This design was run with modified .lib files in place of the original ASAP7 PDK's. Gate delays, capacitances and power were changed (see the excerpt below), so these are not the results of the original ASAP7. The PDK's .lef, .gds and wire RC files are unchanged.

==> src/rtl/mem_access_ctrl.sv <==
// Load/store access controller for a 128-byte data RAM: IDLE -> ACCESS -> RESP handshake.
// Optional macro MEM_MISALIGN_TRAP_EN turns misaligned halfword/word accesses into faults.
module mem_access_ctrl (
  input  logic        clk,
  input  logic        rst,
  input  logic        req_valid,
  output logic        req_ready,
  input  logic        req_we,
  input  logic [31:0] req_addr,
  input  logic [31:0] req_wdata,
  input  logic [2:0]  req_u_b_h_w,
  output logic        resp_valid,
  input  logic        resp_ready,
  output logic [31:0] resp_rdata,
  output logic        resp_fault,
  output logic [31:0] mem_addr,
  output logic [31:0] mem_din,
  output logic [2:0]  mem_u_b_h_w,
  output logic        mem_we,
  input  logic [31:0] mem_dout,
  output logic [15:0] ld_count,
  output logic [15:0] st_count
);

  typedef enum logic [1:0] {
    S_IDLE   = 2'd0,
    S_ACCESS = 2'd1,
    S_RESP   = 2'd2
  } state_t;

  state_t      state_q, state_d;
  logic        we_q, we_d;
  logic [31:0] addr_q, addr_d;
  logic [31:0] wdata_q, wdata_d;
  logic [2:0]  size_q, size_d;
  logic        fault_q, fault_d;
  logic [31:0] resp_rdata_q, resp_rdata_d;
  logic        resp_fault_q, resp_fault_d;
  logic [15:0] ld_count_q, ld_count_d;
  logic [15:0] st_count_q, st_count_d;
  logic        req_fault;

  // Fault is decided on the incoming request so ACCESS can gate the write directly.
  always_comb begin
    req_fault = (req_addr[31:7] != 25'd0);
`ifdef MEM_MISALIGN_TRAP_EN
    if (req_u_b_h_w[1]) begin
      req_fault = req_fault | (req_addr[1:0] != 2'b00);
    end else if (req_u_b_h_w[0]) begin
      req_fault = req_fault | req_addr[0];
    end
`endif
  end

  always_ff @(posedge clk) begin
    if (rst) begin
      state_q <= S_IDLE;
    end else begin
      state_q <= state_d;
    end
  end

  always_comb begin
    state_d = state_q;
    case (state_q)
      S_IDLE:   if (req_valid) state_d = S_ACCESS;
      S_ACCESS: state_d = S_RESP;
      S_RESP:   if (resp_ready) state_d = S_IDLE;
      default:  state_d = S_IDLE;
    endcase
  end

  always_comb begin
    we_d         = we_q;
    addr_d       = addr_q;
    wdata_d      = wdata_q;
    size_d       = size_q;
    fault_d      = fault_q;
    resp_rdata_d = resp_rdata_q;
    resp_fault_d = resp_fault_q;
    ld_count_d   = ld_count_q;
    st_count_d   = st_count_q;
    case (state_q)
      S_IDLE: begin
        if (req_valid) begin
          we_d    = req_we;
          addr_d  = req_addr;
          wdata_d = req_wdata;
          size_d  = req_u_b_h_w;
          fault_d = req_fault;
        end
      end
      S_ACCESS: begin
        resp_rdata_d = (!we_q && !fault_q) ? mem_dout : 32'd0;
        resp_fault_d = fault_q;
      end
      S_RESP: begin
        // Counters advance only once the response is actually consumed.
        if (resp_ready && !resp_fault_q) begin
          if (we_q) st_count_d = st_count_q + 16'd1;
          else      ld_count_d = ld_count_q + 16'd1;
        end
      end
      default: ;
    endcase
  end

  always_ff @(posedge clk) begin
    if (rst) begin
      we_q         <= 1'b0;
      addr_q       <= 32'd0;
      wdata_q      <= 32'd0;
      size_q       <= 3'd0;
      fault_q      <= 1'b0;
      resp_rdata_q <= 32'd0;
      resp_fault_q <= 1'b0;
      ld_count_q   <= 16'd0;
      st_count_q   <= 16'd0;
    end else begin
      we_q         <= we_d;
      addr_q       <= addr_d;
      wdata_q      <= wdata_d;
      size_q       <= size_d;
      fault_q      <= fault_d;
      resp_rdata_q <= resp_rdata_d;
      resp_fault_q <= resp_fault_d;
      ld_count_q   <= ld_count_d;
      st_count_q   <= st_count_d;
    end
  end

  // RAM port is gated by rst combinationally so a reset mid-ACCESS blocks the falling-edge write.
  always_comb begin
    req_ready   = (state_q == S_IDLE);
    resp_valid  = (state_q == S_RESP);
    resp_rdata  = resp_rdata_q;
    resp_fault  = resp_fault_q;
    ld_count    = ld_count_q;
    st_count    = st_count_q;
    mem_addr    = 32'd0;
    mem_din     = 32'd0;
    mem_u_b_h_w = 3'd0;
    mem_we      = 1'b0;
    if (state_q == S_ACCESS && !rst) begin
      mem_addr    = addr_q;
      mem_din     = wdata_q;
      mem_u_b_h_w = size_q;
      mem_we      = we_q & ~fault_q;
    end
  end

endmodule

==> config.mk <==
export PLATFORM = asap7
export DESIGN_NAME = mem_access_ctrl
export DESIGN_NICKNAME = d
export VERILOG_FILES = /design/src/rtl/mem_access_ctrl.sv
export SDC_FILE = /design/constraint.sdc
export NUM_CORES = 1
export LEC_CHECK = 0
export BUFFER_PORTS_ARGS = -buffer_cell BUFx2_ASAP7_75t_R
export CAP_MARGIN = 20
export CORE_AREA = 0.8 0.8 13.9 14.1
export CORNER = TC
export CTS_CLUSTER_DIAMETER = 5
export CTS_CLUSTER_SIZE = 28
export DETAILED_ROUTE_END_ITERATION = 10
export DIE_AREA = 0 0 14.7 14.9
export GPL_TIMING_DRIVEN = 0
export HOLD_SLACK_MARGIN = 12.0
export PLACE_DENSITY = 0.82
export SLEW_MARGIN = 30
export SYNTH_ARGS = -nofsm -noshare
export SYNTH_HDL_FRONTEND = slang
export SYNTH_SLANG_ARGS = --single-unit
export TC_NLDM_LIB_FILES = /design/modified/asap7sc7p5t_AO_RVT_TT_nldm_211120.lib /design/modified/asap7sc7p5t_INVBUF_RVT_TT_nldm_220122.lib /design/modified/asap7sc7p5t_OA_RVT_TT_nldm_211120.lib /design/modified/asap7sc7p5t_SIMPLE_RVT_TT_nldm_211120.lib /design/modified/asap7sc7p5t_SEQ_RVT_TT_nldm_220123.lib
export TNS_END_PERCENT = 5
==> constraint.sdc <==
# times in ps, capacitances in fF
create_clock -name clk -period 560 [get_ports clk]
set_clock_uncertainty 20 [all_clocks]
set_input_delay 168 -clock clk [delete_from_list [all_inputs] [get_ports clk]]
set_output_delay 168 -clock clk [all_outputs]
set_load 1 [all_outputs]
==> asap7_excerpts/config.mk <==
# From asap7/config.mk (excerpt)
# The design's config.mk overrides what is set with ?=.
export DONT_USE_CELLS          = *x1p*_ASAP7* *xp*_ASAP7*
export DONT_USE_CELLS          += SDF* ICG*
export IO_PLACER_H             ?= M4
export IO_PLACER_V             ?= M5
export PLACE_DENSITY ?= 0.60
export MIN_ROUTING_LAYER       ?= M2
export MIN_CLK_ROUTING_LAYER   ?= M4
export MAX_ROUTING_LAYER       ?= M7
==> asap7_excerpts/tech.lef <==
# From asap7/lef/asap7_tech_1x_201209.lef (excerpt)
LAYER M2
  TYPE ROUTING ;
  DIRECTION HORIZONTAL ;
  WIDTH 0.018 ;
  PITCH 0.045 0.036 ;
END M2
LAYER M3
  TYPE ROUTING ;
  DIRECTION VERTICAL ;
  PITCH 0.036 ;
  WIDTH 0.018 ;
END M3
LAYER M4
  TYPE ROUTING ;
  DIRECTION HORIZONTAL ;
  PITCH 0.048 ;
  WIDTH 0.024 ;
END M4
LAYER M5
  TYPE ROUTING ;
  DIRECTION VERTICAL ;
  PITCH 0.048 ;
  WIDTH 0.024 ;
END M5
LAYER M6
  TYPE ROUTING ;
  DIRECTION HORIZONTAL ;
  PITCH 0.064 ;
  WIDTH 0.032 ;
END M6
LAYER M7
  TYPE ROUTING ;
  DIRECTION VERTICAL ;
  PITCH 0.064 ;
  WIDTH 0.032 ;
  TYPE ROUTING ;
  DIRECTION VERTICAL ;
END M7
# From asap7/lef/asap7sc7p5t_28_R_1x_220121a.lef (excerpt)
SITE asap7sc7p5t
  CLASS CORE ;
  SIZE 0.054 BY 0.270 ;
END asap7sc7p5t
==> asap7_excerpts/setRC.tcl <==
# From asap7/setRC.tcl (excerpt)
# Resistance in kohm and capacitance in fF, per um of wire. Final timing uses extracted values instead.
set_layer_rc -layer M2 -resistance 4.62311E-02 -capacitance 1.84542E-01
set_layer_rc -layer M3 -resistance 3.63251E-02 -capacitance 1.53955E-01
set_layer_rc -layer M4 -resistance 2.03083E-02 -capacitance 1.89434E-01
set_layer_rc -layer M5 -resistance 1.93005E-02 -capacitance 1.71593E-01
set_layer_rc -layer M6 -resistance 1.18619E-02 -capacitance 1.76146E-01
set_layer_rc -layer M7 -resistance 1.25311E-02 -capacitance 1.47030E-01
set_wire_rc -signal -resistance 3.23151E-02 -capacitance 1.73323E-01
set_wire_rc -clock -resistance 5.13971E-02 -capacitance 1.44549E-01
==> asap7_excerpts/modified/cells.lib <==
/* modified .lib: these are not the original PDK's values */
/* An excerpt, not the whole library; the values are the modified ones that the flow read. It holds,
   for a selection of cell families, the type with the most total area after synthesis of run 1.
   Some cells of the worst setup path after synthesis of run 1 are included. Some of that path's
   arcs have their delay table, with only the index points near the path's slews and loads. Further
   tables are examples, with their first few index points only. Units and nominal conditions, the
   same in each file, are given once. Everything else is left out. */
/* /design/modified/asap7sc7p5t_AO_RVT_TT_nldm_211120.lib (modified) */
library (asap7sc7p5t_AO_RVT_TT_nldm_211120) {
  delay_model : table_lookup;
  capacitive_load_unit (1,ff);
  leakage_power_unit : "1pW";
  time_unit : "1ps";
  voltage_unit : "1V";
  nom_voltage : 0.7;
  lu_table_template (delay_template_7x7_x1) {
    variable_1 : input_net_transition;
    variable_2 : total_output_net_capacitance;
  }
  cell (AO22x1_ASAP7_75t_R) {
    area : 0.13122;
    leakage_power () {
      value : 168.899;
    }
    pin (Y) {
      direction : output;
      function : "(A1 * A2) + (B1 * B2)";
      timing () {
        related_pin : "A1";
        timing_sense : positive_unate;
        timing_type : combinational;
        cell_rise (delay_template_7x7_x1) {
          index_1 ("5, 10, 20");
          index_2 ("0.72, 1.44");
          values ( \
            "28.2831, 33.113", \
            "29.8765, 34.7028", \
            "32.9829, 37.7982" \
          );
        }
      }
    }
    pin (A1) {
      direction : input;
      capacitance : 0.343423;
      rise_capacitance : 0.343423;
      fall_capacitance : 0.342917;
    }
    pin (A2) {
      direction : input;
      capacitance : 0.37589;
      rise_capacitance : 0.371918;
      fall_capacitance : 0.37589;
    }
    pin (B1) {
      direction : input;
      capacitance : 0.365177;
      rise_capacitance : 0.365177;
      fall_capacitance : 0.360262;
    }
    pin (B2) {
      direction : input;
      capacitance : 0.389567;
      rise_capacitance : 0.389567;
      fall_capacitance : 0.38938;
    }
  }
}
/* /design/modified/asap7sc7p5t_INVBUF_RVT_TT_nldm_220122.lib (modified) */
library (asap7sc7p5t_INVBUF_RVT_TT_nldm_211120) {
  lu_table_template (delay_template_7x7_x1) {
    variable_1 : input_net_transition;
    variable_2 : total_output_net_capacitance;
  }
  cell (BUFx2_ASAP7_75t_R) {
    area : 0.0729;
    leakage_power () {
      value : 270.123;
    }
    pin (Y) {
      direction : output;
      function : "A";
      timing () {
        related_pin : "A";
        timing_sense : positive_unate;
        timing_type : combinational;
        cell_rise (delay_template_7x7_x1) {
          index_1 ("20, 40, 80");
          index_2 ("2.88, 5.76, 11.52, 23.04, 46.08");
          values ( \
            "38.0174, 46.9873, 64.1295, 98.2162, 166.174", \
            "46.2496, 55.3131, 72.5286, 106.528, 174.461", \
            "57.3471, 66.4763, 83.7843, 117.864, 185.885" \
          );
        }
      }
    }
    pin (A) {
      direction : input;
      capacitance : 0.432766;
      rise_capacitance : 0.432766;
      fall_capacitance : 0.432726;
    }
  }
  cell (INVx1_ASAP7_75t_R) {
    area : 0.04374;
    leakage_power () {
      value : 60.879;
    }
    pin (Y) {
      direction : output;
      function : "!A";
      timing () {
        related_pin : "A";
        timing_sense : negative_unate;
        timing_type : combinational;
        cell_fall (delay_template_7x7_x1) {
          index_1 ("5, 10, 20");
          index_2 ("0.72, 1.44");
          values ( \
            "8.76756, 12.2585", \
            "11.261, 14.833", \
            "14.7549, 19.5265" \
          );
        }
      }
    }
    pin (A) {
      direction : input;
      capacitance : 0.471145;
      rise_capacitance : 0.471145;
      fall_capacitance : 0.470932;
    }
  }
}
/* /design/modified/asap7sc7p5t_OA_RVT_TT_nldm_211120.lib (modified) */
library (asap7sc7p5t_OA_RVT_TT_nldm_211120) {
  lu_table_template (delay_template_7x7_x1) {
    variable_1 : input_net_transition;
    variable_2 : total_output_net_capacitance;
  }
  power_lut_template (power_template_7x7_x1) {
    variable_1 : input_transition_time;
    variable_2 : total_output_net_capacitance;
  }
  cell (OA211x2_ASAP7_75t_R) {
    area : 0.11664;
    leakage_power () {
      value : 318.476;
    }
    pin (Y) {
      direction : output;
      function : "(A1 * B * C) + (A2 * B * C)";
      timing () {
        related_pin : "A1";
        timing_sense : positive_unate;
        timing_type : combinational;
        cell_rise (delay_template_7x7_x1) {
          index_1 ("5, 10, 20");
          index_2 ("1.44, 2.88");
          values ( \
            "23.9653, 27.7792", \
            "25.2488, 29.0676", \
            "28.0684, 31.8733" \
          );
        }
      }
      internal_power () {
        related_pin : "C";
        when : "(!A1 * A2 * B)";
        rise_power (power_template_7x7_x1) {
          index_1 ("5, 10");
          index_2 ("1.44, 2.88");
          values ( \
            "0.218941, 0.226133", \
            "0.216648, 0.224002" \
          );
        }
      }
    }
    pin (A1) {
      direction : input;
      capacitance : 0.488092;
      rise_capacitance : 0.483123;
      fall_capacitance : 0.488092;
    }
    pin (A2) {
      direction : input;
      capacitance : 0.516908;
      rise_capacitance : 0.516651;
      fall_capacitance : 0.516908;
    }
    pin (B) {
      direction : input;
      capacitance : 0.393812;
      rise_capacitance : 0.393812;
      fall_capacitance : 0.387549;
    }
    pin (C) {
      direction : input;
      capacitance : 0.404454;
      rise_capacitance : 0.404454;
      fall_capacitance : 0.395856;
    }
  }
}
/* /design/modified/asap7sc7p5t_SIMPLE_RVT_TT_nldm_211120.lib (modified) */
library (asap7sc7p5t_SIMPLE_RVT_TT_nldm_211120) {
  lu_table_template (delay_template_7x7_x1) {
    variable_1 : input_net_transition;
    variable_2 : total_output_net_capacitance;
  }
  power_lut_template (power_template_7x7_x1) {
    variable_1 : input_transition_time;
    variable_2 : total_output_net_capacitance;
  }
  cell (AND2x2_ASAP7_75t_R) {
    area : 0.08748;
    leakage_power () {
      value : 167.76;
    }
    pin (Y) {
      direction : output;
      function : "(A * B)";
      timing () {
        related_pin : "A";
        timing_sense : positive_unate;
        timing_type : combinational;
        cell_rise (delay_template_7x7_x1) {
          index_1 ("5, 10");
          index_2 ("1.44, 2.88");
          values ( \
            "21.1913, 25.099", \
            "22.5123, 26.4082" \
          );
        }
      }
    }
    pin (A) {
      direction : input;
      capacitance : 0.357661;
      rise_capacitance : 0.357661;
      fall_capacitance : 0.347876;
    }
    pin (B) {
      direction : input;
      capacitance : 0.389478;
      rise_capacitance : 0.389258;
      fall_capacitance : 0.389478;
    }
  }
  cell (NAND2x1_ASAP7_75t_R) {
    area : 0.08748;
    leakage_power () {
      value : 136.853;
    }
    pin (Y) {
      direction : output;
      function : "(!A) + (!B)";
      timing () {
        related_pin : "A";
        timing_sense : negative_unate;
        timing_type : combinational;
        cell_rise (delay_template_7x7_x1) {
          index_1 ("10, 20");
          index_2 ("1.44, 2.88, 5.76");
          values ( \
            "19.094, 26.3544, 40.8067", \
            "23.6307, 30.981, 45.4326" \
          );
        }
      }
      internal_power () {
        related_pin : "B";
        rise_power (power_template_7x7_x1) {
          index_1 ("5, 10");
          index_2 ("0.72, 1.44, 2.88");
          values ( \
            "0.217162, 0.225801, 0.232798", \
            "0.208619, 0.215387, 0.223216" \
          );
        }
      }
    }
    pin (A) {
      direction : input;
      capacitance : 0.821852;
      rise_capacitance : 0.821852;
      fall_capacitance : 0.791796;
    }
    pin (B) {
      direction : input;
      capacitance : 0.821975;
      rise_capacitance : 0.82074;
      fall_capacitance : 0.821975;
    }
  }
  cell (NOR2x1_ASAP7_75t_R) {
    area : 0.08748;
    leakage_power () {
      value : 135.404;
    }
    pin (Y) {
      direction : output;
      function : "(!A * !B)";
      timing () {
        related_pin : "B";
        timing_sense : negative_unate;
        timing_type : combinational;
        cell_fall (delay_template_7x7_x1) {
          index_1 ("80, 160, 320");
          index_2 ("0.72, 1.44");
          values ( \
            "19.3809, 24.9221", \
            "25.8962, 33.4573", \
            "34.9111, 45.2009" \
          );
        }
      }
    }
    pin (A) {
      direction : input;
      capacitance : 1.15156;
      rise_capacitance : 1.1083;
      fall_capacitance : 1.15156;
    }
    pin (B) {
      direction : input;
      capacitance : 1.16976;
      rise_capacitance : 1.16976;
      fall_capacitance : 1.16692;
    }
  }
  cell (OR4x1_ASAP7_75t_R) {
    area : 0.10206;
    leakage_power () {
      value : 111.922;
    }
    pin (Y) {
      direction : output;
      function : "(A) + (B) + (C) + (D)";
      timing () {
        related_pin : "A";
        timing_sense : positive_unate;
        timing_type : combinational;
        cell_rise (delay_template_7x7_x1) {
          index_1 ("5, 10");
          index_2 ("0.72, 1.44");
          values ( \
            "17.2755, 21.1996", \
            "19.445, 23.3505" \
          );
        }
      }
    }
    pin (A) {
      direction : input;
      capacitance : 0.679639;
      rise_capacitance : 0.679639;
      fall_capacitance : 0.675448;
    }
    pin (B) {
      direction : input;
      capacitance : 0.629115;
      rise_capacitance : 0.616824;
      fall_capacitance : 0.629115;
    }
    pin (C) {
      direction : input;
      capacitance : 0.624466;
      rise_capacitance : 0.612213;
      fall_capacitance : 0.624466;
    }
    pin (D) {
      direction : input;
      capacitance : 0.646644;
      rise_capacitance : 0.632463;
      fall_capacitance : 0.646644;
    }
  }
  cell (XNOR2x2_ASAP7_75t_R) {
    area : 0.16038;
    leakage_power () {
      value : 406.844;
    }
    pin (Y) {
      direction : output;
      function : "(A * B) + (!A * !B)";
      timing () {
        related_pin : "A";
        timing_sense : positive_unate;
        timing_type : combinational;
        when : "B";
        cell_rise (delay_template_7x7_x1) {
          index_1 ("5, 10");
          index_2 ("1.44, 2.88, 5.76");
          values ( \
            "35.0802, 41.0005, 51.1676", \
            "36.9299, 42.8494, 53.0184" \
          );
        }
      }
    }
    pin (A) {
      direction : input;
      capacitance : 1.00183;
      rise_capacitance : 0.997445;
      fall_capacitance : 1.00183;
    }
    pin (B) {
      direction : input;
      capacitance : 0.968558;
      rise_capacitance : 0.968558;
      fall_capacitance : 0.860843;
    }
  }
}
/* /design/modified/asap7sc7p5t_SEQ_RVT_TT_nldm_220123.lib (modified) */
library (asap7sc7p5t_SEQ_RVT_TT_nldm_220123) {
  lu_table_template (delay_template_7x7) {
    variable_1 : input_net_transition;
    variable_2 : total_output_net_capacitance;
  }
  power_lut_template (passive_power_template_7x1) {
    variable_1 : input_transition_time;
  }
  cell (DFFHQNx1_ASAP7_75t_R) {
    area : 0.2916;
    leakage_power () {
      value : 284.874;
    }
    pin (QN) {
      direction : output;
      function : "IQN";
      timing () {
        related_pin : "CLK";
        timing_sense : non_unate;
        timing_type : rising_edge;
        cell_rise (delay_template_7x7) {
          index_1 ("5, 10, 20");
          index_2 ("0.72, 1.44, 2.88");
          values ( \
            "54.3873, 60.0399, 69.2461", \
            "56.3891, 62.0481, 71.2562", \
            "60.1687, 65.8293, 75.0365" \
          );
        }
      }
    }
    pin (CLK) {
      direction : input;
      capacitance : 0.360799;
      rise_capacitance : 0.360595;
      fall_capacitance : 0.360799;
      internal_power () {
        when : "(!D * !QN)";
        fall_power (passive_power_template_7x1) {
          index_1 ("5, 10");
          values ( \
            "0.837802, 0.832791" \
          );
        }
      }
    }
    pin (D) {
      direction : input;
      capacitance : 0.424705;
      rise_capacitance : 0.424705;
      fall_capacitance : 0.422337;
    }
    ff (IQN,IQNN) {
      clocked_on : "CLK";
      next_state : "!D";
    }
  }
}
(results with the modified .lib)
* Cells and area after synthesis of run 1, for the excerpt's cell types
** Cells by type
- DFFHQNx1 :: count 136, total area 39.658 um2
- OA211x2 :: count 69, total area 8.048 um2
- NAND2x1 :: count 85, total area 7.436 um2
- NOR2x1 :: count 68, total area 5.949 um2
- BUFx2 :: count 67, total area 4.884 um2
- AO22x1 :: count 32, total area 4.199 um2
- AND2x2 :: count 47, total area 4.112 um2
- INVx1 :: count 68, total area 2.974 um2
- OR4x1 :: count 16, total area 1.633 um2
- XNOR2x2 :: count 7, total area 1.123 um2
- other types (11) :: count 75, total area 7.713 um2
- total :: count 670, total area 87.728 um2

* Slew, load and delay along the worst setup path after synthesis of run 1
No wires, ideal clock.
** Start of the path
- Path kind :: input to output
- Arrival at the input port :: 168.0 ps
** Arcs
- INVx1 :: arc A to Y, transitions rise to fall, input slew 0.0 ps, output load 1.22 fF, cell delay 8.7 ps
- NAND2x1 :: arc A to Y, transitions fall to rise, input slew 13.5 ps, output load 1.73 fF, cell delay 22.2 ps
- BUFx2 :: arc A to Y, transitions rise to rise, input slew 28.5 ps, output load 9.49 fF, cell delay 61.6 ps
- BUFx2 :: arc A to Y, transitions rise to rise, input slew 67.3 ps, output load 11.70 fF, cell delay 80.7 ps
- NOR2x1 :: arc B to Y, transitions rise to fall, input slew 82.2 ps, output load 1.00 fF, cell delay 21.7 ps
** At the end point
- Arrival :: 362.9 ps
- Data required time :: 372.0 ps
- Setup slack :: 9.1 ps

(results with the modified .lib)
==> results.sh, run 1 <==
export IMPL_numCtsBuffers=17
export IMPL_worst_pin_slew_ps=74.5
export IMPL_core_area_um2=173
export IMPL_clockBufferDepth=2
export IMPL_wl_m4_um=232
export IMPL_hp_start="rst"
export IMPL_multi_input_area_um2=39.9
export IMPL_min_to="state_q[1]"
export IMPL_grt_pass1_wl_um=3090
export IMPL_crit_type="flip-flop to primary output"
export IMPL_vias_per_cell=6.52
export IMPL_rsz0062_at_grt="yes"
export IMPL_slew_headroom_pct=76.7
export IMPL_maxCapViolCount=0
export IMPL_synth_seq_area_share_pct=45.2
export IMPL_yosys_register_bits=136
export IMPL_drt_iter0_markers=110
export IMPL_crit_path_max_fanout=8
export IMPL_cp_required_ps=372
export IMPL_area_growth_pct=32.6
export IMPL_synth_cells=670
export IMPL_hold_viol_final=0
export IMPL_startpoint="state_q[0]"
export IMPL_power_ir_vdd_worst_uv=2690
export IMPL_initial_core_util_pct=50.7
export IMPL_clock_root_buffer="BUFx4"
export IMPL_finalWorstSetupSlack_ps=-2.96
export IMPL_io_pins=239
export IMPL_clock_sinks=136
export IMPL_arrival_ps=375
export IMPL_wl_um=1970
export IMPL_die_h_um=14.9
export IMPL_wl_m3_um=860
export IMPL_drive_gt1_share_pct=50.5
export IMPL_design_area_um2=116
export IMPL_overflow=0
export IMPL_period_minus_slack_ps=563
export IMPL_synth_area_leader_cell="DFFHQNx1"
export IMPL_power_leakage_nw=190
export IMPL_grt_pass1_vias=6608
export IMPL_ant_nets=0
export IMPL_synthTopCellsByArea="DFFHQNx1 (45%), OA211x2 (9.2%), NAND2x1 (8.5%), NOR2x1 (6.8%), BUFx2 (5.6%)"
export IMPL_final_seq_area_um2=39.7
export IMPL_nets=1039
export IMPL_synth_top_area_share_pct=45.2
export IMPL_drcViolationCount=0
export IMPL_final_cell_mix="BUFx2 (261), DFFHQNx1 (135), NAND2x1 (84)"
export IMPL_status="finished with violations"
export IMPL_final_common_cell="BUFx2"
export IMPL_reg2reg_to="ld_count[8]"
export IMPL_synthDistinctLibCells=21
export IMPL_insertion_delay_ps=119
export IMPL_r2r_start="state_q[0]"
export IMPL_rows=49
export IMPL_path_clk_slew_ps=21
export IMPL_finalSetupViolCount=5
export IMPL_syn_cell_area_um2=87.7
export IMPL_cts_tree="done"
export IMPL_syn_nets=774
export IMPL_slew_viol_final=0
export IMPL_end_kind="primary output"
export IMPL_antennaDiodeCount=0
export IMPL_r2r_setup_slack_ps=116
export IMPL_cts_htree_levels=4
export IMPL_setup_worst_path_start_class="flip-flop"
export IMPL_cellPowerDensity_mw_per_mm2=7170
export IMPL_die_w_um=14.7
export IMPL_fillers=873
export IMPL_fmax_ghz=1.78
export IMPL_whs_path_depth=2
export IMPL_violations="setup timing"
export IMPL_dr_pass1_iters=4
export IMPL_place_hpwl_um=1490
export IMPL_cts_hold_buf=0
export IMPL_port_buffers=238
export IMPL_dieArea_um2=219
export IMPL_power_mw=0.834
export IMPL_grt_max_degree=17
export IMPL_wl_per_cell_um=1.88
export IMPL_routabilityCongestion=0.601
export IMPL_yosys_warnings=1
export IMPL_r2r_cells=9
export IMPL_min_path_type="input port to flip-flop"
export IMPL_syn_area_per_cell_um2=0.131
export IMPL_m2Wirelength_um=726
export IMPL_postPlaceCellArea_um2=108
export IMPL_period_share_pct=101
export IMPL_vias=6815
export IMPL_gr_usage_all_layers_pct=11.0
[state kept, by name (all words and copies together) (netlist names)]
| register | cells |
|---|---|
| we_q | 1 |
| resp_rdata | 32 |
| addr_q | 32 |
| size_q | 3 |
| wdata_q | 32 |
| state_q | 2 |
| resp_fault | 1 |
| fault_q | 1 |
| ld_count | 16 |
| st_count | 16 |
[kinds of logic (layout without fill, tap and decap cells)]
group	after synthesis	in the layout	share of synthesized area (%)
AO/OA/AOI/OAI	110	110	15.1
buffers and inverters	139	417	9.42
XOR/XNOR	13	13	2.48
AND/OR/NAND/NOR	272	272	27.8
flip-flops	136	136	45.2
[worst max-delay path, cell delays in order, from the launching register on]
cell and delay [ps]:
DFFHQNx1 68, INVx3 14, AND2x4 23, NAND2x2 23
BUFx12f 42, BUFx12f 36, NOR2x1 12, BUFx3 31
[worst max-delay path by stage]
stage                        end  depth (start not counted)  slack [ps]
global route        mem_addr[15]                          7         -21
CTS                  mem_addr[3]                          7          -4
global placement    mem_addr[24]                          7        -100
detailed placement  mem_addr[30]                          7         -98
finish              mem_addr[18]                          7          -3
floorplan           mem_addr[10]                          5           9
[synth_stat cells]
library cell  instances
NOR2x1               68
AO22x1               32
OR4x1                16
OA211x2              69
OR2x2                 4
XNOR2x2               7
AO21x1                1
XNOR2x1               6
OR5x1                11
BUFx2                67
OAI21x1               7
BUFx3                 3
AOI21x1               1
AND3x1               22
NAND2x1              85
DFFHQNx1            136
INVx1                68
AND4x1                1
OR3x1                18
AND2x2               47
BUFx6f                1
[final cells by class]
cell class | count | area share (%)
Clock buffer | 24 | 3.99
Buffer | 70 | 5.18
Sequential cell | 136 | 34.1
Inverter | 68 | 2.58
Timing Repair Buffer | 247 | 16.8
Tap cell | 98 | 2.46
Multi-Input combinational cell | 395 | 34.3
Clock inverter | 8 | 0.577
[what timing repair did]
action / in CTS / in global routing
setup endpoints to repair: 67 / 68
gates cloned: 3 / 0
pin swaps: 1 / 0
gates resized for setup: 76 / 0
setup buffers: 5 / 1
[layer usage]
| layer | GRT usage [%] | share of wire, % |
|---|---|---|
| M7 | 0 | 0.10 |
| M6 | 0 | 0 |
| M2 | 23.8 | 37 |
| M4 | 4.76 | 12 |
| M5 | 5.54 | 7.6 |
| M3 | 20.2 | 44 |
[metrics by stage]
| stage | setup slack, ps | hold WS [ps] | cells | setup TNS [ps] | utilization, % |
|---|---|---|---|---|---|
| finish | -2.96 | 42.2 | 1046 | -6.06 | 67.3 |
| global route | -21.1 | 34.3 | 1046 | -877 | 67.3 |
| CTS | -3.82 | 38.3 | 1045 | -82.6 | 67.2 |
| detailed placement | -97.6 | 71.6 | 1006 | -3079 | 62.4 |
| global placement | -99.6 | 71.6 | 1006 | -3066 | 62.4 |
| floorplan | 9.07 | 70.5 | 670 | 0 | - |
[report_power, final]
group | internal [mW] | switching (mW) | total, mW
sequential | 0.449 | 0.0120 | 0.462
combinational | 0.0530 | 0.0376 | 0.0907
clock | 0.187 | 0.0952 | 0.282
total | 0.689 | 0.145 | 0.834
Note: power is estimated with default switching activity, not from simulation.
==> run 2: changes to the inputs <==
--- a/config.mk
+++ b/config.mk
@@ -15,7 +15,7 @@
 export DIE_AREA = 0 0 14.7 14.9
 export GPL_TIMING_DRIVEN = 0
 export HOLD_SLACK_MARGIN = 12.0
-export PLACE_DENSITY = 0.82
+export PLACE_DENSITY_LB_ADDON = 0.2
 export SLEW_MARGIN = 30
 export SYNTH_ARGS = -nofsm -noshare
 export SYNTH_HDL_FRONTEND = slang
(results with the modified .lib)
==> results.sh, run 2 (synthesized netlist as in run 1, its figures left out) <==
export IMPL_gr_usage_all_layers_pct=10.8
export IMPL_final_cell_mix="BUFx2 (263), DFFHQNx1 (135), NAND2x1 (84)"
export IMPL_vias=6723
export IMPL_clockBufferDepth=2
export IMPL_fmax_ghz=1.77
export IMPL_slew_headroom_pct=75.9
export IMPL_die_w_um=14.7
export IMPL_clkPwrFrac_pct=32.4
export IMPL_power_ir_vdd_worst_uv=2370
export IMPL_crit_buf_inv=4
export IMPL_io_pins=239
export IMPL_antennaDiodeCount=0
export IMPL_final_util_pct=67.2
export IMPL_dr_pass1_iters=5
export IMPL_path_clk_slew_ps=21
export IMPL_drt_iter0_markers=211
export IMPL_maxCapViolCount=0
export IMPL_netSwitchingPower_mw=0.146
export IMPL_pre_cts_ws_ps=-94.6
export IMPL_violations="setup timing"
export IMPL_wl_per_cell_um=1.84
export IMPL_combPwrFrac_pct=11.1
export IMPL_grt_util_m4_pct=5.33
export IMPL_fillers=983
export IMPL_whs_path_depth=2
export IMPL_place_hpwl_um=1460
export IMPL_cts_tree="done"
export IMPL_die_h_um=14.9
export IMPL_overflow=0
export IMPL_hold_viol_final=0
export IMPL_grt_pass1_vias=6500
export IMPL_end_kind="primary output"
export IMPL_r2r_cells=8
export IMPL_max_stage_delay_ps=69
export IMPL_routabilityCongestion=0.585
export IMPL_grt_max_degree=17
export IMPL_crit_slowest_cell="DFFHQNx1"
export IMPL_cpMostUsedCell="BUFx12f"
export IMPL_ant_nets=0
export IMPL_top_usage_layer="M2"
export IMPL_finalSetupViolCount=34
export IMPL_drcViolationCount=0
export IMPL_grtUsagem3_pct=19.1
export IMPL_cp_required_ps=372
export IMPL_rsz0062_at_grt="yes"
export IMPL_insertion_delay_ps=122
export IMPL_status="finished with violations"
export IMPL_grt_use_m2_pct=24.5
export IMPL_rows=49
export IMPL_area_growth_pct=32.4
export IMPL_core_area_um2=173
export IMPL_setup_worst_path_start_class="flip-flop"
export IMPL_period_minus_slack_ps=564
export IMPL_clock_root_buffer="BUFx4"
export IMPL_cellPowerDensity_mw_per_mm2=7030
export IMPL_slew_viol_final=0
export IMPL_worst_path_stages=7
export IMPL_power_leakage_nw=190
export IMPL_finalWorstSetupSlack_ps=-3.90
export IMPL_crit_path_cell_trace="INVx3 -> AND2x4 -> NAND2x2 -> BUFx12f -> BUFx12f -> NOR2x1 -> BUFx3"
export IMPL_min_path_type="input port to flip-flop"
export IMPL_p_seq_share_pct=56.5
export IMPL_switching_share_pct=17.9
export IMPL_intPower_mw=0.670
export IMPL_port_buffers=238
export IMPL_cts_htree_levels=4
export IMPL_wl_um=1930
export IMPL_dieArea_um2=219
export IMPL_crit_path_max_fanout=6
export IMPL_power_mw=0.816
export IMPL_clock_sinks=136
export IMPL_final_common_cell="BUFx2"
export IMPL_critPathTopFamily="buffers and inverters"
export IMPL_arrival_ps=376
export IMPL_period_share_pct=101
export IMPL_nets=1039
export IMPL_drive_gt1_share_pct=50.7
export IMPL_vias_per_cell=6.43
export IMPL_numCtsBuffers=17
export IMPL_worst_pin_slew_ps=77.0
export IMPL_initial_core_util_pct=50.7
export IMPL_grt_pass1_wl_um=3020
export IMPL_crit_type="flip-flop to primary output"
run 2: worst reg2reg max path, delay by kind of cell, from the launching register on:
family	cells	stage delay, ps
AND/OR/NAND/NOR	4	180
flip-flops	1	69
buffers and inverters	4	134
run 2: stage by stage:
| step | instance area (um^2) | hold WS, ps | setup TNS (ps) | std cells |
|---|---|---|---|---|
| 2_1_floorplan | 87.7 | 70.5 | 0 | 670 |
| 3_5_place_dp | 108 | 71.8 | -2924 | 1006 |
| 3_3_place_gp | 108 | 71.4 | -2898 | 1006 |
| 4_1_cts | 116 | 37.3 | -281 | 1046 |
| 5_1_grt | 116 | 33.0 | -1209 | 1046 |
| 6_report | 116 | 41.6 | -85.5 | 1046 |
run 2: layout make-up:
cell class	count	area [um^2]	share of cell area, %
Clock inverter	10	0.816	0.703
Tap cell	98	2.86	2.46
Buffer	70	6.08	5.23
Sequential cell	136	39.7	34.2
Timing Repair Buffer	247	19.6	16.9
Inverter	68	3.00	2.59
Multi-Input combinational cell	395	40.0	34.5
Clock buffer	22	4.10	3.53
run 2: final timing paths:
| check | start | to | slack [ps] |
|---|---|---|---|
| setup / recovery | state_q[0] | mem_addr[1] | -4 |
| hold / removal | rst | state_q[1] | 42 |
| setup reg to reg | state_q[0] | ld_count[8] | 142 |
| hold reg to reg | fault_q | resp_fault | 71 |
run 2: power by group through the flow:
| stage | logic [mW] | registers (mW) | clock network, mW |
|---|---|---|---|
| CTS | 0.0908 | 0.461 | 0.267 |
| global route | 0.0951 | 0.462 | 0.277 |
| global placement | 0.0846 | 0.478 | 0 |
| detailed placement | 0.0848 | 0.478 | 0 |
| floorplan | 0.0586 | 0.477 | 0 |
| finish | 0.0904 | 0.461 | 0.264 |
run 2: what timing repair did:
item / CTS / global route
hold buffers: 0 / 0
resized for setup: 80 / 0
gates cloned: 4 / 0
setup endpoints to repair: 67 / 67
setup buffers: 5 / 0
pin swaps: 1 / 0
run 2: routing by layer:
metal / vias to the layer above / wire (um)
M1: 2719 / -
M2: 3382 / 726
M3: 462 / 834
M4: 160 / 244
M5: 0 / 121
M6: 0 / 0
M7: - / 0
==> run 3: changes to the inputs <==
--- a/config.mk
+++ b/config.mk
@@ -7,12 +7,12 @@
 export LEC_CHECK = 0
 export BUFFER_PORTS_ARGS = -buffer_cell BUFx2_ASAP7_75t_R
 export CAP_MARGIN = 20
-export CORE_AREA = 0.8 0.8 13.9 14.1
+export CORE_AREA = 1 1 15.1 15.3
 export CORNER = TC
 export CTS_CLUSTER_DIAMETER = 5
 export CTS_CLUSTER_SIZE = 28
 export DETAILED_ROUTE_END_ITERATION = 10
-export DIE_AREA = 0 0 14.7 14.9
+export DIE_AREA = 0 0 16.1 16.3
 export GPL_TIMING_DRIVEN = 0
 export HOLD_SLACK_MARGIN = 12.0
 export PLACE_DENSITY_LB_ADDON = 0.2
(results with the modified .lib)
==> results.sh, run 3 (synthesized netlist as in run 1, its figures left out) <==
export IMPL_final_common_cell="BUFx2"
export IMPL_path_clk_slew_ps=21
export IMPL_insertion_delay_ps=120
export IMPL_clockBufferDepth=2
export IMPL_period_minus_slack_ps=563
export IMPL_fmax_ghz=1.78
export IMPL_core_area_um2=197
export IMPL_worst_pin_slew_ps=75.8
export IMPL_arrival_ps=375
export IMPL_finalSetupViolCount=8
export IMPL_rows=52
export IMPL_dr_pass1_iters=4
export IMPL_clock_sinks=136
export IMPL_rsz0062_at_grt="yes"
export IMPL_dieArea_um2=262
export IMPL_grt_pass1_wl_um=3260
export IMPL_drcViolationCount=0
export IMPL_min_path_type="input port to flip-flop"
export IMPL_power_leakage_nw=188
export IMPL_vias_per_cell=6.49
export IMPL_gr_usage_all_layers_pct=9.68
export IMPL_r2r_setup_slack_ps=118
export IMPL_crit_path_max_fanout=5
export IMPL_setup_worst_path_start_class="flip-flop"
export IMPL_finalWorstSetupSlack_ps=-2.83
export IMPL_antennaDiodeCount=0
export IMPL_place_hpwl_um=1570
export IMPL_numCtsBuffers=17
export IMPL_drt_iter0_markers=128
export IMPL_final_cell_mix="BUFx2 (263), DFFHQNx1 (135), NAND2x1 (84)"
export IMPL_design_area_um2=116
export IMPL_cellPowerDensity_mw_per_mm2=7050
export IMPL_cp_required_ps=372
export IMPL_fillers=1095
export IMPL_reg2reg_to="ld_count[8]"
export IMPL_postPlaceCellArea_um2=108
export IMPL_wl_per_cell_um=1.99
export IMPL_min_to="state_q[1]"
export IMPL_period_share_pct=101
export IMPL_maxCapViolCount=0
export IMPL_cts_tree="done"
export IMPL_routabilityCongestion=0.544
export IMPL_initial_core_util_pct=44.5
export IMPL_grt_pass1_vias=6518
export IMPL_die_w_um=16.1
export IMPL_die_h_um=16.3
export IMPL_violations="setup timing"
export IMPL_vias=6831
export IMPL_slew_headroom_pct=76.3
export IMPL_grt_max_degree=17
export IMPL_hp_start="rst"
export IMPL_cts_htree_levels=4
export IMPL_placed_cells=1012
export IMPL_r2r_start="state_q[0]"
export IMPL_drive_gt1_share_pct=50.5
export IMPL_pre_cts_ws_ps=-92.6
export IMPL_ant_nets=0
export IMPL_port_buffers=238
export IMPL_io_pins=239
export IMPL_final_cell_count_no_fill=1052
export IMPL_nets=1039
export IMPL_status="finished with violations"
export IMPL_end_kind="primary output"
export IMPL_final_util_pct=58.9
export IMPL_wl_um=2100
export IMPL_slew_viol_final=0
export IMPL_overflow=0
export IMPL_clock_root_buffer="BUFx4"
export IMPL_power_ir_vdd_worst_uv=2020
export IMPL_area_growth_pct=32.4
export IMPL_r2r_cells=9
export IMPL_crit_type="flip-flop to primary output"
export IMPL_whs_path_depth=2
export IMPL_hold_viol_final=0
[run 3: cell types whose count changed in the layout (fill, tap and decap cells not counted), moves of 2 or more]
cell	before	now
BUFx6f	5	2
BUFx8	1	4
BUFx10	18	16
NOR2x2	2	0
INVx3	8	6
INVx4	0	3
NOR2x1	66	68
[run 3: worst max-delay path by stage]
stage / start / to / slack [ps]
after floorplan: rst / mem_addr[10] / 9
after global placement: rst / mem_addr[30] / -95
after detailed placement: rst / mem_addr[29] / -93
after CTS: state_q[0] / mem_addr[30] / -7
after global routing: state_q[0] / mem_addr[30] / -23
final: state_q[0] / mem_addr[30] / -3
[run 3: per-stage QoR]
step                hold WS [ps]  power (mW)  TNS [ps]
floorplan                   70.5       0.536         0
detailed placement          71.5       0.564     -2840
CTS                         37.7       0.821      -169
global placement            71.5       0.563     -2836
finish                      41.7       0.819     -8.72
global route                33.0       0.837     -1060
[run 3: worst max-delay path, stage by stage, from the launching register on]
cell	delay [ps]
DFFHQNx1	69
INVx3	14
AND2x4	23
NAND2x2	28
BUFx12f	42
BUFx12f	32
NOR2x1	11
BUFx3	31
[run 3: timing repair]
action	4_1_cts	5_1_grt
resized for setup	76	0
hold buffers	0	0
cloned	4	0
hold endpoints to repair	0	0
setup buffers	4	1
pin swaps	1	0
setup endpoints to repair	68	66
[run 3: cell type report]
cell class,count,area [um^2],share of cell area (%)
buffer,70,6.11,5.26
clock buffer,22,4.14,3.57
clock inverter,10,0.831,0.716
inverter,68,3.00,2.59
multi-input combinational,395,39.9,34.4
sequential,136,39.7,34.2
tap,104,3.03,2.61
timing repair buffer,247,19.4,16.7
[run 3: power breakdown]
group	switching [mW]	total, mW	internal, mW
Sequential	0.0119	0.461	0.449
Clock	0.0977	0.266	0.169
Combinational	0.0377	0.0907	0.0529
Total	0.147	0.819	0.671
[run 3: per-layer routing]
layer	vias to the layer above	GRT usage (%)	routed length (um)
M7	-	0	0
M6	0	0	0
M5	0	4.62	160
M4	163	4.06	202
M3	424	17.4	911
M2	3523	21.8	823
M1	2721	-	-
